## config.mk

```make
export PLATFORM = ihp-sg13g2
export DESIGN_NAME = mmio_responder
export DESIGN_NICKNAME = d
export VERILOG_FILES = /design/src/rtl/mmio_pkg.sv /design/src/rtl/seg_scan.sv /design/src/rtl/mmio_responder.sv
export SDC_FILE = /design/constraint.sdc
export NUM_CORES = 1
export LEC_CHECK = 0
export BUFFER_PORTS_ARGS = -buffer_cell sg13g2_buf_2
export CAP_MARGIN = 20
export CORE_MARGIN = 22
export CORE_UTILIZATION = 33
export DETAILED_ROUTE_END_ITERATION = 8
export GPL_TIMING_DRIVEN = 0
export SLEW_MARGIN = 20
export SYNTH_ARGS = -nofsm -noshare
export SYNTH_HDL_FRONTEND = slang
export SYNTH_HIERARCHICAL = 1
export SYNTH_SLANG_ARGS = --single-unit
```

## constraint.sdc

```tcl
create_clock -name clk -period 2.45 [get_ports clk]
set_input_delay 0.49 -clock clk [delete_from_list [all_inputs] [get_ports clk]]
set_output_delay 0.49 -clock clk [all_outputs]
set_load 0.02 [all_outputs]
```

## src/rtl/mmio_pkg.sv

```systemverilog
// Shared constants and helpers for the MMIO responder: register offsets, CTRL bit
// positions, the hex-to-seven-segment table and the bus lane/load helpers.
package mmio_pkg;

    localparam logic [2:0] OFF_LED    = 3'd0;
    localparam logic [2:0] OFF_SEG    = 3'd1;
    localparam logic [2:0] OFF_TCOUNT = 3'd2;
    localparam logic [2:0] OFF_TCMP   = 3'd3;
    localparam logic [2:0] OFF_CTRL   = 3'd4;

    localparam int CTRL_TIMER_EN = 0;
    localparam int CTRL_IRQ_EN   = 1;
    localparam int CTRL_PENDING  = 8;

    // Active-low segments {dp,g,f,e,d,c,b,a}; dp is always off.
    localparam logic [7:0] SEG_TABLE [16] = '{
        8'hC0, 8'hF9, 8'hA4, 8'hB0, 8'h99, 8'h92, 8'h82, 8'hF8,
        8'h80, 8'h90, 8'h88, 8'h83, 8'hC6, 8'hA1, 8'h86, 8'h8E
    };

    typedef struct packed {
        logic pending;
        logic irq_en;
        logic timer_en;
    } ctrl_t;

    function automatic logic [31:0] byte_mask(input logic [3:0] sel);
        return {{8{sel[3]}}, {8{sel[2]}}, {8{sel[1]}}, {8{sel[0]}}};
    endfunction

    function automatic logic [31:0] lane_merge(input logic [31:0] old_val,
                                               input logic [31:0] new_val,
                                               input logic [3:0]  sel);
        return (new_val & byte_mask(sel)) | (old_val & ~byte_mask(sel));
    endfunction

    // Lane-select driven alignment; irregular select patterns pass through masked.
    function automatic logic [31:0] format_load(input logic [31:0] raw,
                                                input logic [3:0]  sel,
                                                input logic        sext);
        case (sel)
            4'b0001: return {{24{sext & raw[7]}},  raw[7:0]};
            4'b0010: return {{24{sext & raw[15]}}, raw[15:8]};
            4'b0100: return {{24{sext & raw[23]}}, raw[23:16]};
            4'b1000: return {{24{sext & raw[31]}}, raw[31:24]};
            4'b0011: return {{16{sext & raw[15]}}, raw[15:0]};
            4'b1100: return {{16{sext & raw[31]}}, raw[31:16]};
            4'b1111: return raw;
            default: return raw & byte_mask(sel);
        endcase
    endfunction

endpackage

```

## src/rtl/seg_scan.sv

```systemverilog
// Four-digit multiplexed seven-segment driver: a prescaler paces the digit index,
// and AN/digital are registered at each digit change.
module seg_scan
    import mmio_pkg::*;
#(
    parameter int                SCAN_W   = 16,
    parameter logic [SCAN_W-1:0] SCAN_DIV = 16'd50000
) (
    input  logic        clk,
    input  logic        reset,
    input  logic [15:0] seg,
    output logic [3:0]  AN,
    output logic [7:0]  digital
);

    localparam logic [SCAN_W-1:0] LAST = SCAN_DIV - 1'b1;

    logic [SCAN_W-1:0] presc_q;
    logic [1:0]        idx_q;
    logic              wrap;
    logic [3:0]        nibble;

    assign wrap   = (presc_q == LAST);
    assign nibble = seg[{idx_q, 2'b00} +: 4];

    // The current index is displayed on the wrap edge, so digit 0 appears SCAN_DIV
    // cycles after reset and a new SEG value is picked up without restarting the scan.
    always_ff @(posedge clk or negedge reset) begin
        if (!reset) begin
            presc_q <= '0;
            idx_q   <= 2'd0;
            AN      <= 4'b1111;
            digital <= 8'hFF;
        end else if (wrap) begin
            presc_q <= '0;
            idx_q   <= idx_q + 2'd1;
            AN      <= ~(4'b0001 << idx_q);
            digital <= SEG_TABLE[nibble];
        end else begin
            presc_q <= presc_q + 1'b1;
        end
    end

endmodule

```

## src/rtl/mmio_responder.sv

```systemverilog
// MMIO target on the data-memory bus: LED, seven-segment and compare-timer registers
// in a 32-byte window, with registered, aligned and extended load responses.
module mmio_responder
    import mmio_pkg::*;
#(
    parameter logic [31:0]       MMIO_BASE = 32'hFFFF_0000,
    parameter int                SCAN_W    = 16,
    parameter logic [SCAN_W-1:0] SCAN_DIV  = 16'd50000
) (
    input  logic        clk,
    input  logic        reset,
    input  logic        MemRd,
    input  logic        MemWr,
    input  logic [31:0] addr,
    input  logic [31:0] wdata,
    input  logic [3:0]  mem_sel,
    input  logic        mem_sign_ext_flag,
    output logic        hit,
    output logic [31:0] ReadData,
    output logic        resp_valid,
    output logic [3:0]  AN,
    output logic [7:0]  digital,
    output logic [7:0]  led,
    output logic        inter
);

    logic [2:0]  off;
    logic        rd_en;
    logic        wr_en;
    logic        unused_addr_bits;

    logic [15:0] seg_q;
    logic [31:0] tcount_q;
    logic [31:0] tcount_d;
    logic [31:0] tcmp_q;
    ctrl_t       ctrl_q;

    logic [31:0] raw_rd;
    logic        match;
    logic        w1c;

    assign off              = addr[4:2];
    assign hit              = (addr[31:5] == MMIO_BASE[31:5]);
    assign rd_en            = MemRd & hit;
    assign wr_en            = MemWr & hit;
    assign unused_addr_bits = ^addr[1:0];

    always_comb begin
        raw_rd = 32'h0;
        case (off)
            OFF_LED:    raw_rd = {24'h0, led};
            OFF_SEG:    raw_rd = {16'h0, seg_q};
            OFF_TCOUNT: raw_rd = tcount_q;
            OFF_TCMP:   raw_rd = tcmp_q;
            OFF_CTRL:   raw_rd = {23'h0, ctrl_q.pending, 6'h0, ctrl_q.irq_en, ctrl_q.timer_en};
            default:    raw_rd = 32'h0;
        endcase
    end

    // Bus write wins over the free-running increment; unselected bytes keep their value.
    always_comb begin
        tcount_d = tcount_q;
        if (ctrl_q.timer_en) begin
            tcount_d = tcount_q + 32'd1;
        end
        if (wr_en && (off == OFF_TCOUNT)) begin
            tcount_d = lane_merge(tcount_q, wdata, mem_sel);
        end
    end

    assign match = ctrl_q.timer_en && (tcount_q == tcmp_q);
    assign w1c   = wr_en && (off == OFF_CTRL) && mem_sel[1] && wdata[CTRL_PENDING];

    always_ff @(posedge clk or negedge reset) begin
        if (!reset) begin
            led      <= 8'h0;
            seg_q    <= 16'h0;
            tcount_q <= 32'h0;
            tcmp_q   <= 32'h0;
            ctrl_q   <= '0;
            inter    <= 1'b0;
        end else begin
            tcount_q <= tcount_d;
            // A same-cycle match overrides the clear so no timer event is lost.
            ctrl_q.pending <= match | (ctrl_q.pending & ~w1c);
            inter          <= ctrl_q.pending & ctrl_q.irq_en;
            if (wr_en && (off == OFF_LED) && mem_sel[0]) begin
                led <= wdata[7:0];
            end
            if (wr_en && (off == OFF_SEG)) begin
                if (mem_sel[0]) seg_q[7:0]  <= wdata[7:0];
                if (mem_sel[1]) seg_q[15:8] <= wdata[15:8];
            end
            if (wr_en && (off == OFF_TCMP)) begin
                tcmp_q <= lane_merge(tcmp_q, wdata, mem_sel);
            end
            if (wr_en && (off == OFF_CTRL) && mem_sel[0]) begin
                ctrl_q.timer_en <= wdata[CTRL_TIMER_EN];
                ctrl_q.irq_en   <= wdata[CTRL_IRQ_EN];
            end
        end
    end

    // resp_valid is a one-cycle pulse in the cycle after MemRd&hit, with no back-pressure;
    // ReadData carries the pre-write register value and holds until the next response.
    always_ff @(posedge clk or negedge reset) begin
        if (!reset) begin
            ReadData   <= 32'h0;
            resp_valid <= 1'b0;
        end else begin
            resp_valid <= rd_en;
            if (rd_en) begin
                ReadData <= format_load(raw_rd, mem_sel, mem_sign_ext_flag);
            end
        end
    end

    seg_scan #(
        .SCAN_W   (SCAN_W),
        .SCAN_DIV (SCAN_DIV)
    ) u_seg_scan (
        .clk     (clk),
        .reset   (reset),
        .seg     (seg_q),
        .AN      (AN),
        .digital (digital)
    );

endmodule

```

==> impl_results.md, run 1 <==
- Reg clk slew, reported paths: 0.02 ns
- Die Y: between 200 and 300 um
- Initial drt markers: between 400 and 500
- Drt drc: 0
- Final TNS setup: 0 ns
- # fillers: 3034
- Yosys warnings: 4
- Grt total ovfl: 0
- Critical path launch point type: input port
- Cells after Synth: approximately 970
- Hold Vio Cnt, Final: 0
- Mean routed wirelength per cell: 32.93 um
- Worst reg2reg endpoint: tcount_q[30]$_DFFE_PN0P_
- Hold Worst Slack: 0.2803 ns
- Origin of the worst setup path: addr[2]
- Synth area leader: dfrbpq_1
- TritonCTS buffer count: 49
- Period utilisation layout: 0.8840
- Die span in x: 265.5 um
- Largest family of logic cells by synthesized area: simple AND/OR/NAND/NOR gates
- Syn nets: 1044
- Clock Latency Late Sink: 0.37 ns
- Slew margin rel.: 0.8441
- CP Class: in2reg
- Buffers added on ports: 121
- Lkg Pwr: 1933 nW
- Register area share after synthesis: 0.4661
- Antenna viol nets, final: 0
- Max Slew Vio Count: 0
- Detailed Routing Iterations Pass 1: 5
- Simple-Gate Fraction of Synth Area: 0.2169
- Most Frequent Cell on Critical Path: buf_2
- Fmax: about 0.46 GHz
- DR WL Metal3: 17880 um
- Metal2 WL: 20400 um
- Cell Chain, Critical Path: buf_2 -> buf_2 -> buf_1 -> buf_2 -> buf_1 -> buf_2 -> buf_1 -> mux4_1 -> a21oi_1 -> o21ai_1 -> mux2_1
- Fin crit period: 2.166 ns
- Avg Cell Area, Syn: 16.67 um2
- # resized after CTS: 0
- CP Capture Type: register
- Placer Congestion: 0.5475
- Post-DR vias/cell: 6.458
- Gr usage total: 0.07442
- FF-to-FF Start: tcount_q[18]$_DFFE_PN0P_
- Max-fanout violation count: 1
- Dpl cells: 1152
- Vias in the first global route: 7875
- Area grow syn2layout: 18.97%
- CP max stage cell: mux4_1
- H-tree depth: 5
- Worst VDD drop: 0.005906 V
- Fin Clk Skew: 0.008148 ns
- CTS tree: done
- Post-synth top area share: 0.4661
- Predominant post-synthesis flop cell: dfrbpq_1
- Worst slew pin tran: 0.3909 ns
- Final worst-path setup slack: about 0.28 ns
- WL final: 39740 um
- First-pass GRT wire length: around 58000 um
- Tap cell count: 0
- Setup violations, final: 0
- Post-synthesis mux area share: 0.1156
- Complex-gate fraction of the synthesized area: 0.09647
- Worst slack at placement: -0.05367 ns
- CTS Buffer Depth: 3
- Largest net degree at the start of global routing: 17
- Cell variety after synth: 36
- CP peak stage delay: between 0.3 and 0.4 ns
- Io pins: 128
- CP endpoint: ReadData[5]$_DFFE_PN0P_
- Hold-fix buffers at CTS: 0
- Antenna violations before repair: 0
- Core Box Area: 48510 um2
- Design Power: between 6 and 7 mW
- Power per cell area: between 300 and 400 nW/um2
- Die area: 70470 um2
- Worst Path Required: approximately 2.7 ns
- Post-Layout Cell Count: 1207
- Final #Nets: around 1300
- Initial Util: 0.3336
- Flop-to-flop setup slack: 0.83 ns
- DP HPWL: 32310 um
- CTS root buffer: buf_8
- Share of layout cells above drive strength 1: 0.1848
- Worst reg2reg path depth: 9
- RSZ-0062 raised after global routing: no
- Vias: just under 8000
- Sink Count: 154
- Hold WC Path Type: reg2reg
- Cell row count: 58
- Worst Path Max Fanout: 8
- Failing checks: max-fanout violations
- Number of max-cap violations: 0
- Register area: 7544 um2
- Syn Std Cell Area: 16190 um2
- Multi-input logic area: 7597 um2
- Area contributors post-synth: dfrbpq_1 (47%), mux2_1 (9.0%), a21oi_1 (4.0%)
- Ant. Diodes: 0
- Worst path arrival time: 2.42 ns
- Register bit count reported by yosys: 154
- Metal4 wire length: 1463 um
- Postcts setup bufs: 0
- Post-synthesis xor/xnor area fraction: 0.04036
- Outcome: complete, but fails checks
-- cell usage after synthesis, types with 10 or more instances --
cell and count:
dfrbpq_1 154, nand2_1 87, mux2_1 80, nor2_1 78, a21oi_1 71, inv_1 50
o21ai_1 47, buf_1 42, nand2b_1 41, nand3_1 33, buf_2 28, nor3_1 25
xor2_1 24, a22oi_1 22, xnor2_1 21, nand4_1 20, and2_1 18, or2_1 17
nor4_1 16, nor2b_1 14, a221oi_1 13, mux4_1 11, and4_1 10
-- power breakdown --
| part | switching (mW) | internal [mW] |
|---|---|---|
| logic | 0.119 | 0.0734 |
| clock network | 0.865 | 1.94 |
| registers | 0.0000000324 | 3.36 |
| total | 0.984 | 5.38 |
-- how the worst min path moves through the flow --
stage,from,end,cells past startpoint
6_report,u_seg_scan/presc_q[3]$_DFF_PN0_,u_seg_scan/presc_q[3]$_DFF_PN0_,1
5_1_grt,wdata[21],tcount_q[21]$_DFFE_PN0P_,3
4_1_cts,wdata[28],tcount_q[28]$_DFFE_PN0P_,3
3_5_place_dp,u_seg_scan/presc_q[3]$_DFF_PN0_,u_seg_scan/presc_q[3]$_DFF_PN0_,1
3_3_place_gp,u_seg_scan/presc_q[3]$_DFF_PN0_,u_seg_scan/presc_q[3]$_DFF_PN0_,1
2_1_floorplan,u_seg_scan/presc_q[3]$_DFF_PN0_,u_seg_scan/presc_q[3]$_DFF_PN0_,1
-- per-layer routing --
| metal | vias to the layer above | part of all wire | global-route usage |
|---|---|---|---|
| Metal5 | - | 0 | 0 |
| Metal4 | 0 | 0.037 | 0.003178 |
| Metal3 | 208 | 0.45 | 0.1183 |
| Metal2 | 3634 | 0.51 | 0.1834 |
| Metal1 | 3953 | - | - |
-- logic make-up (layout without fill, tap and decap cells) --
| kind of cell | count (synthesis) | count (layout) |
|---|---|---|
| AND/OR/NAND/NOR | 391 | 391 |
| AO/OA/AOI/OAI | 158 | 158 |
| flip-flops | 154 | 154 |
| buffers and inverters | 131 | 367 |
| multiplexers | 91 | 91 |
| XOR/XNOR | 45 | 45 |
| other | 1 | 1 |
-- cell type report --
| type | instances | area share |
|---|---|---|
| clock buffer | 49 | 0.07811 |
| clock inverter | 6 | 0.001696 |
| tie | 1 | 0.0003769 |
| timing repair buffer | 181 | 0.07962 |
| inverter | 51 | 0.01451 |
| multi-input combinational | 685 | 0.3945 |
| buffer | 80 | 0.03939 |
| sequential | 154 | 0.3918 |
-- critical path, delay by kind of cell --
family / cells / cell delay (ns)
multiplexers: 2 / 0.46
AO/OA/AOI/OAI: 2 / 0.20
buffers and inverters: 7 / 1.25
-- state kept, by name, summed over array words and instances, names as in the netlist --
signal / flops
ReadData: 32
ctrl_q: 3
inter: 1
led: 8
resp_valid: 1
seg_q: 16
tcmp_q: 32
tcount_q: 32
u_seg_scan/AN: 4
u_seg_scan/digital: 7
u_seg_scan/idx_q: 2
u_seg_scan/presc_q: 16
-- through the flow --
stage | cell area [um2] | utilization
after global routing | 19260 | 0.3969
after CTS | 19260 | 0.3969
after floorplan | 16190 | -
after detailed placement | 17720 | 0.3652
final | 19260 | 0.3969
after global placement | 17280 | 0.3563
-- placed cells by master (no fill, tap or decap), drive strengths merged, types with 20 or more instances in the layout --
cell type and instances:
a21oi 71, o21ai 47, xnor2 21, nor2 82
dfrbpq 154, mux2 80, nand4 20, nor3 26
nand3 33, a22oi 22, xor2 24, nand2 92
buf 310, nand2b 41, inv 57, nor4 20
Power figures use the tool's default switching activity.
==> run 2: changes to the inputs <==
--- a/config.mk
+++ b/config.mk
@@ -11,6 +11,8 @@
 export CORE_UTILIZATION = 33
 export DETAILED_ROUTE_END_ITERATION = 8
 export GPL_TIMING_DRIVEN = 0
+export RECOVER_POWER = 25
+export SETUP_SLACK_MARGIN = 0.15
 export SLEW_MARGIN = 20
 export SYNTH_ARGS = -nofsm -noshare
 export SYNTH_HDL_FRONTEND = slang
==> run 2 against run 1 <==
Net effect: the run still ends with max-fanout violations unresolved; worst hold slack is essentially flat; register-to-register slack is essentially flat; sequential share of layout area grew 0.055 points; first-iteration DRC count shrank 5.2%; total power is essentially flat; via count is essentially flat; sequential power is essentially flat; die area is the same; final cell count is the same; combinational power is essentially flat; largest cell class unchanged; highest routed layer is now Metal5.
==> impl_results.md, run 2 (synthesis gave the netlist of run 1 again) <==
- Outcome: complete, but fails checks
- Failing checks: max-fanout violations
- Most common cell after layout, fill and taps aside: dfrbpq_1
- Largest regs: ReadData (32), tcmp_q (32), tcount_q (32)
- Placer Congestion: 0.5475
- Buffers added on ports: 121
- Slew margin rel.: 0.8439
- Max Slew Vio Count: 0
- Postcts setup bufs: 0
- Hold Vio Cnt, Final: 0
- Design Power: about 6.4 mW
- Worst reg2reg path depth: 9
- Hold-fix buffers at CTS: 0
- Register area: 7544 um2
- Worst path arrival time: 2.43 ns
- Fin Clk Skew: around 0.0089 ns
- First-pass GRT wire length: a little under 60000 um
- Most Frequent Cell on Critical Path: buf_2
- Critical path launch point type: input port
- Period utilisation layout: 0.8874
- Max-fanout violation count: 1
- FF-to-FF Start: tcount_q[18]$_DFFE_PN0P_
- Post-Layout Cell Count: 1207
- Hold Startpoint: u_seg_scan/AN[1]$_DFFE_PN1P_
- Fin crit period: 2.174 ns
- Lkg Pwr: roughly 1900 nW
- # resized after CTS: 0
- Vias: roughly 8000
- RSZ-0062 raised after global routing: no
- Origin of the worst setup path: addr[2]
- Worst VDD drop: 0.006438 V
- Area grow syn2layout: 18.80%
- Hold WC Path Type: reg2reg
- TritonCTS buffer count: 49
- Hold Worst Slack: approximately 0.28 ns
- # fillers: 3035
- Worst Path Required: 2.71 ns
- Core Box Area: between 40000 and 50000 um2
- Hold Path Depth: 2
- H-tree depth: 5
- Cell row count: 58
- Ant. Diodes: 0
- Die span in x: approximately 270 um
- Crit path depth: 11
- Dpl cells: ~1200
- CTS root buffer: buf_8
- WL final: 39710 um
- Reg clk slew, reported paths: 0.02 ns
- Tap cell count: 0
- CTS Buffer Depth: 3
- Setup violations, final: 0
- Number of max-cap violations: 0
- CTS tree: done
- Io pins: 128
- Core Util, Final: 0.3964
- Initial Util: 0.3336
- Post-DR vias/cell: ~6.5
- Multi-input logic area: 7586 um2
- Gr usage total: 0.07442
- Die area: about 70000 um2
- Flop-to-flop setup slack: 0.83 ns
- CP max stage cell: mux4_1
- CP Capture Type: register
- Worst path bufs/invs: 7
- Most frequent cells in the layout: dfrbpq_1 (154), buf_2 (149), buf_1 (103)
- Initial drt markers: 453
- CP peak stage delay: 0.33 ns
- Antenna viol nets, final: 0
- Drt drc: 0
- Mean routed wirelength per cell: 32.90 um
- Share of layout cells above drive strength 1: 0.1831
- Final #Nets: between 1000 and 1500
- Grt total ovfl: 0
- Fmax: between 0.4 and 0.5 GHz
- Antenna violations before repair: 0
- DP HPWL: 32310 um
- Worst Path Max Fanout: 8
- Cell Chain, Critical Path: buf_2 -> buf_2 -> buf_1 -> buf_2 -> buf_1 -> buf_2 -> buf_1 -> mux4_1 -> a21oi_1 -> o21ai_1 -> mux2_1
- Power per cell area: 331.0 nW/um2
- Vias in the first global route: 7875
- Largest net degree at the start of global routing: 17
- Sink Count: 154
- Clock Latency Late Sink: approximately 0.38 ns
- Die Y: 265.5 um
- CP Class: in2reg
- Detailed Routing Iterations Pass 1: 4
- Crit path max-delay family: buffers and inverters
- Worst slew pin tran: just under 0.4 ns
[run 2: cell count changes in the layout (fill, tap and decap cells not counted)]
cell	before	now
buf_8	39	38
nor4_1	16	17
buf_1	102	103
nor4_2	4	3
[run 2: tightest hold or removal path, stage by stage, from the launching register on]
cell and delay (ns):
dfrbpq_1 0.17, nand2_1 0.04, o21ai_1 0.04
[run 2: stage by stage]
step	instance area, um2	TNS [ns]	setup WS, ns
2_1_floorplan	16190	0	0.7709
6_report	19230	0	0.2758
3_5_place_dp	17720	-0.1718	-0.05367
5_1_grt	19230	0	0.2257
3_3_place_gp	17280	-28.50	-0.2707
4_1_cts	19260	0	0.3337
[run 2: area by class of cell]
type / instances / share of cell area
inverter: 51 / 0.01453
timing repair buffer: 181 / 0.07973
sequential: 154 / 0.3923
buffer: 80 / 0.03859
multi-input combinational: 685 / 0.3945
clock buffer: 49 / 0.07822
tie: 1 / 0.0003774
clock inverter: 6 / 0.001698
[run 2: report_power, final]
part	total [mW]	switching, mW	internal, mW
Clock	2.81	0.866	1.94
Sequential	3.36	0.0000000323	3.36
Combinational	0.192	0.119	0.0734
Total	6.37	0.985	5.38
[run 2: layer usage]
metal | vias to the layer above | track usage | wire [um]
Metal1 | 3957 | - | -
Metal2 | 3631 | 0.1834 | 20420
Metal3 | 201 | 0.1183 | 17850
Metal4 | 4 | 0.003178 | 1418
Metal5 | - | 0 | 21
[run 2: final timing paths]
kind                                                           to
worst min register to register       u_seg_scan/AN[1]$_DFFE_PN1P_
max in group asynchronous                      led[4]$_DFFE_PN0P_
min in group asynchronous       u_seg_scan/digital[2]$_DFFE_PN1P_
worst min-delay path                 u_seg_scan/AN[1]$_DFFE_PN1P_
worst max register to register           tcount_q[30]$_DFFE_PN0P_
worst max-delay path                      ReadData[6]$_DFFE_PN0P_
==> run 3: changes to the inputs <==
--- a/config.mk
+++ b/config.mk
@@ -16,5 +16,4 @@
 export SLEW_MARGIN = 20
 export SYNTH_ARGS = -nofsm -noshare
 export SYNTH_HDL_FRONTEND = slang
-export SYNTH_HIERARCHICAL = 1
 export SYNTH_SLANG_ARGS = --single-unit
==> run 3 against run 2 <==
Net effect: the flow still finishes with violations (max-fanout violations); clock power about the same; via count grew 1.4%; core utilization about the same; area after synthesis shrank 1.2%; register-to-register slack lost 0.20 ns; flip-flop and latch count stayed put; clock-buffer cell count stayed put; routed wire length grew 3.4%; total power down 0.59%; synthesized cell count fell by 1.8%; clock skew up 0.0064 ns; critical path type unchanged; largest power group unchanged.
==> impl_results.md, run 3 <==
- Outcome: complete, but fails checks
- Failing checks: max-fanout violations
- Mean routed wirelength per cell: approximately 34 um
- Synth area leader: dfrbpq_1
- Worst VDD drop: 0.005127 V
- First-pass GRT wire length: 60260 um
- Most common cell after layout, fill and taps aside: dfrbpq_1
- CP Capture Type: register
- Syn nets: 1027
- Worst Path Max Fanout: 8
- Vias in the first global route: between 8000 and 9000
- Core Box Area: 48200 um2
- Largest regs: ReadData (32), tcmp_q (32), tcount_q (32)
- CTS Buffer Depth: 3
- H-tree depth: 5
- Buffers added on ports: 118
- CTS root buffer: buf_8
- Hold Vio Cnt, Final: 0
- # fillers: 3022
- Cell variety after synth: 34
- Period utilisation layout: 0.8789
- Worst slew pin tran: approximately 0.37 ns
- Sink Count: 154
- Slew margin rel.: 0.8511
- Multi-input logic area: between 7000 and 8000 um2
- Fin crit period: 2.153 ns
- Flop-to-flop setup slack: 0.63 ns
- Cell row count: just under 60
- TritonCTS buffer count: 49
- Grt total ovfl: 0
- Most frequent cells in the layout: dfrbpq_1 (154), buf_2 (146), buf_1 (115)
- Postcts setup bufs: 0
- Avg Cell Area, Syn: 16.77 um2
- Predominant post-synthesis flop cell: dfrbpq_1
- Worst reg2reg path depth: 11
- Final TNS setup: 0 ns
- # resized after CTS: 0
- Worst Path Required: ~2.7 ns
- Clock Latency Late Sink: 0.38 ns
- Worst path arrival time: 2.40 ns
- Die span in x: 264.2 um
- Initial drt markers: slightly above 500
- Largest net degree at the start of global routing: 17
- Syn Std Cell Area: around 16000 um2
- Detailed Routing Iterations Pass 1: 4
- Yosys warnings: 1
- Hold Worst Slack: 0.2798 ns
- Final #Nets: 1264
- Io pins: 128
- Hold Path Depth: 2
- Lkg Pwr: 1922 nW
- FF-to-FF Start: tcount_q[1]$_DFFE_PN0P_
- Setup violations, final: 0
- Antenna violations before repair: 0
- Max-fanout violation count: 1
- Max Slew Vio Count: 0
- Ant. Diodes: 0
- Placer Congestion: 0.5525
- Post-synth top area share: 0.4717
- Power per cell area: 331.4 nW/um2
- RSZ-0062 raised after global routing: no
- Area contributors post-synth: dfrbpq_1 (47%), mux2_1 (8.8%), nand2_1 (4.5%)
- Gr usage total: 0.07764
- WL final: between 40000 and 50000 um
- Register area share after synthesis: 0.4717
- Register area: approximately 7500 um2
- DP HPWL: approximately 33000 um
- CTS tree: done
- Hold WC Path Type: reg2reg
- Drt drc: 0
- CP max stage cell: buf_1
- Hold-fix buffers at CTS: 0
- Number of max-cap violations: 0
- Die Y: 264.2 um
- Fin Clk Skew: 0.01529 ns
- CP Class: in2reg
- Top-count cell post-synth: dfrbpq_1
- Hold Crit Endpoint: u_seg_scan.AN[2]$_DFFE_PN1P_
- Hold Startpoint: u_seg_scan.AN[2]$_DFFE_PN1P_
- CP peak stage delay: 0.24 ns
- Die area: 69780 um2
- Tap cell count: 0
- Reg clk slew, reported paths: 0.03 ns
- Share of layout cells above drive strength 1: 0.1757
- Cells after Synth: 954
- Post-DR vias/cell: roughly 6.6
- Worst reg2reg endpoint: tcount_q[29]$_DFFE_PN0P_
- Synth top cells by count: dfrbpq_1 (154), nand2_1 (100), mux2_1 (78)
- Register bit count reported by yosys: 154
- Vias: 7903
- Area grow syn2layout: 19.37%
- Initial Util: 0.3319
- Fmax: 0.4644 GHz
- Cell Chain, Critical Path: buf_2 -> buf_2 -> buf_1 -> buf_2 -> buf_1 -> buf_2 -> buf_1 -> nand3_1 -> nor2_1 -> buf_1 -> mux2_1
- Antenna viol nets, final: 0
- Critical path launch point type: input port
run 3: routing by layer:
metal,share of wire,global-route usage,wire length (um)
Metal2,0.49,0.1857,20170
Metal3,0.47,0.1286,19220
Metal4,0.041,0.002316,1677
Metal5,0.000073,0,3
run 3: kinds of logic (layout without fill, tap and decap cells):
| family | Yosys count | in the layout | share of synthesized area |
|---|---|---|---|
| simple gates | 323 | 323 | 0.1792 |
| buf+inv | 148 | 389 | 0.06897 |
| xor+xnor | 49 | 49 | 0.04447 |
| mux | 88 | 88 | 0.1123 |
| compound gates | 191 | 191 | 0.1229 |
| flops | 154 | 154 | 0.4717 |
| other cells | 1 | 1 | 0.0004538 |
run 3: where the power goes:
part,switching [mW],total (mW),internal (mW)
registers,0.00000331,3.31,3.31
logic,0.129,0.201,0.0720
clock network,0.874,2.82,1.94
run 3: area by class of cell:
cell class / count / area share
timing repair buffer: 186 / 0.08191
tie: 1 / 0.0003801
multi-input combinational: 651 / 0.3845
sequential: 154 / 0.3951
buffer: 82 / 0.03886
clock buffer: 49 / 0.07877
clock inverter: 6 / 0.001710
inverter: 66 / 0.01881
run 3: through the flow:
stage               utilization  worst slack [ns]  total power [mW]  instance area (um2)  cells
finish                   0.3962            0.2967             6.328                19090   1195
global route             0.3962            0.1532             6.480                19090   1195
CTS                      0.3962            0.2953             6.338                19100   1195
detailed placement       0.3643           -0.1069             3.536                17560   1140
global placement         0.3541           -0.2325             3.524                17070   1072
floorplan                     -            0.7052             3.410                16000    954
run 3: how the worst max path moves through the flow:
stage / start / endpoint / slack (ns) / cells past startpoint
CTS: addr[2] / seg_q[8]$_DFFE_PN0P_ / 0.30 / 11
detailed placement: addr[2] / seg_q[11]$_DFFE_PN0P_ / -0.11 / 11
floorplan: addr[10] / ReadData[2]$_DFFE_PN0P_ / 0.71 / 7
global route: addr[2] / seg_q[9]$_DFFE_PN0P_ / 0.15 / 11
finish: addr[2] / seg_q[8]$_DFFE_PN0P_ / 0.30 / 11
global placement: reset / led[2]$_DFFE_PN0P_ / -0.23 / 1
run 3: worst max-delay path, delay by kind of cell:
kind,cells,cell delay [ns]
multiplexers,1,0.22
AND/OR/NAND/NOR,2,0.21
buffers and inverters,8,1.49
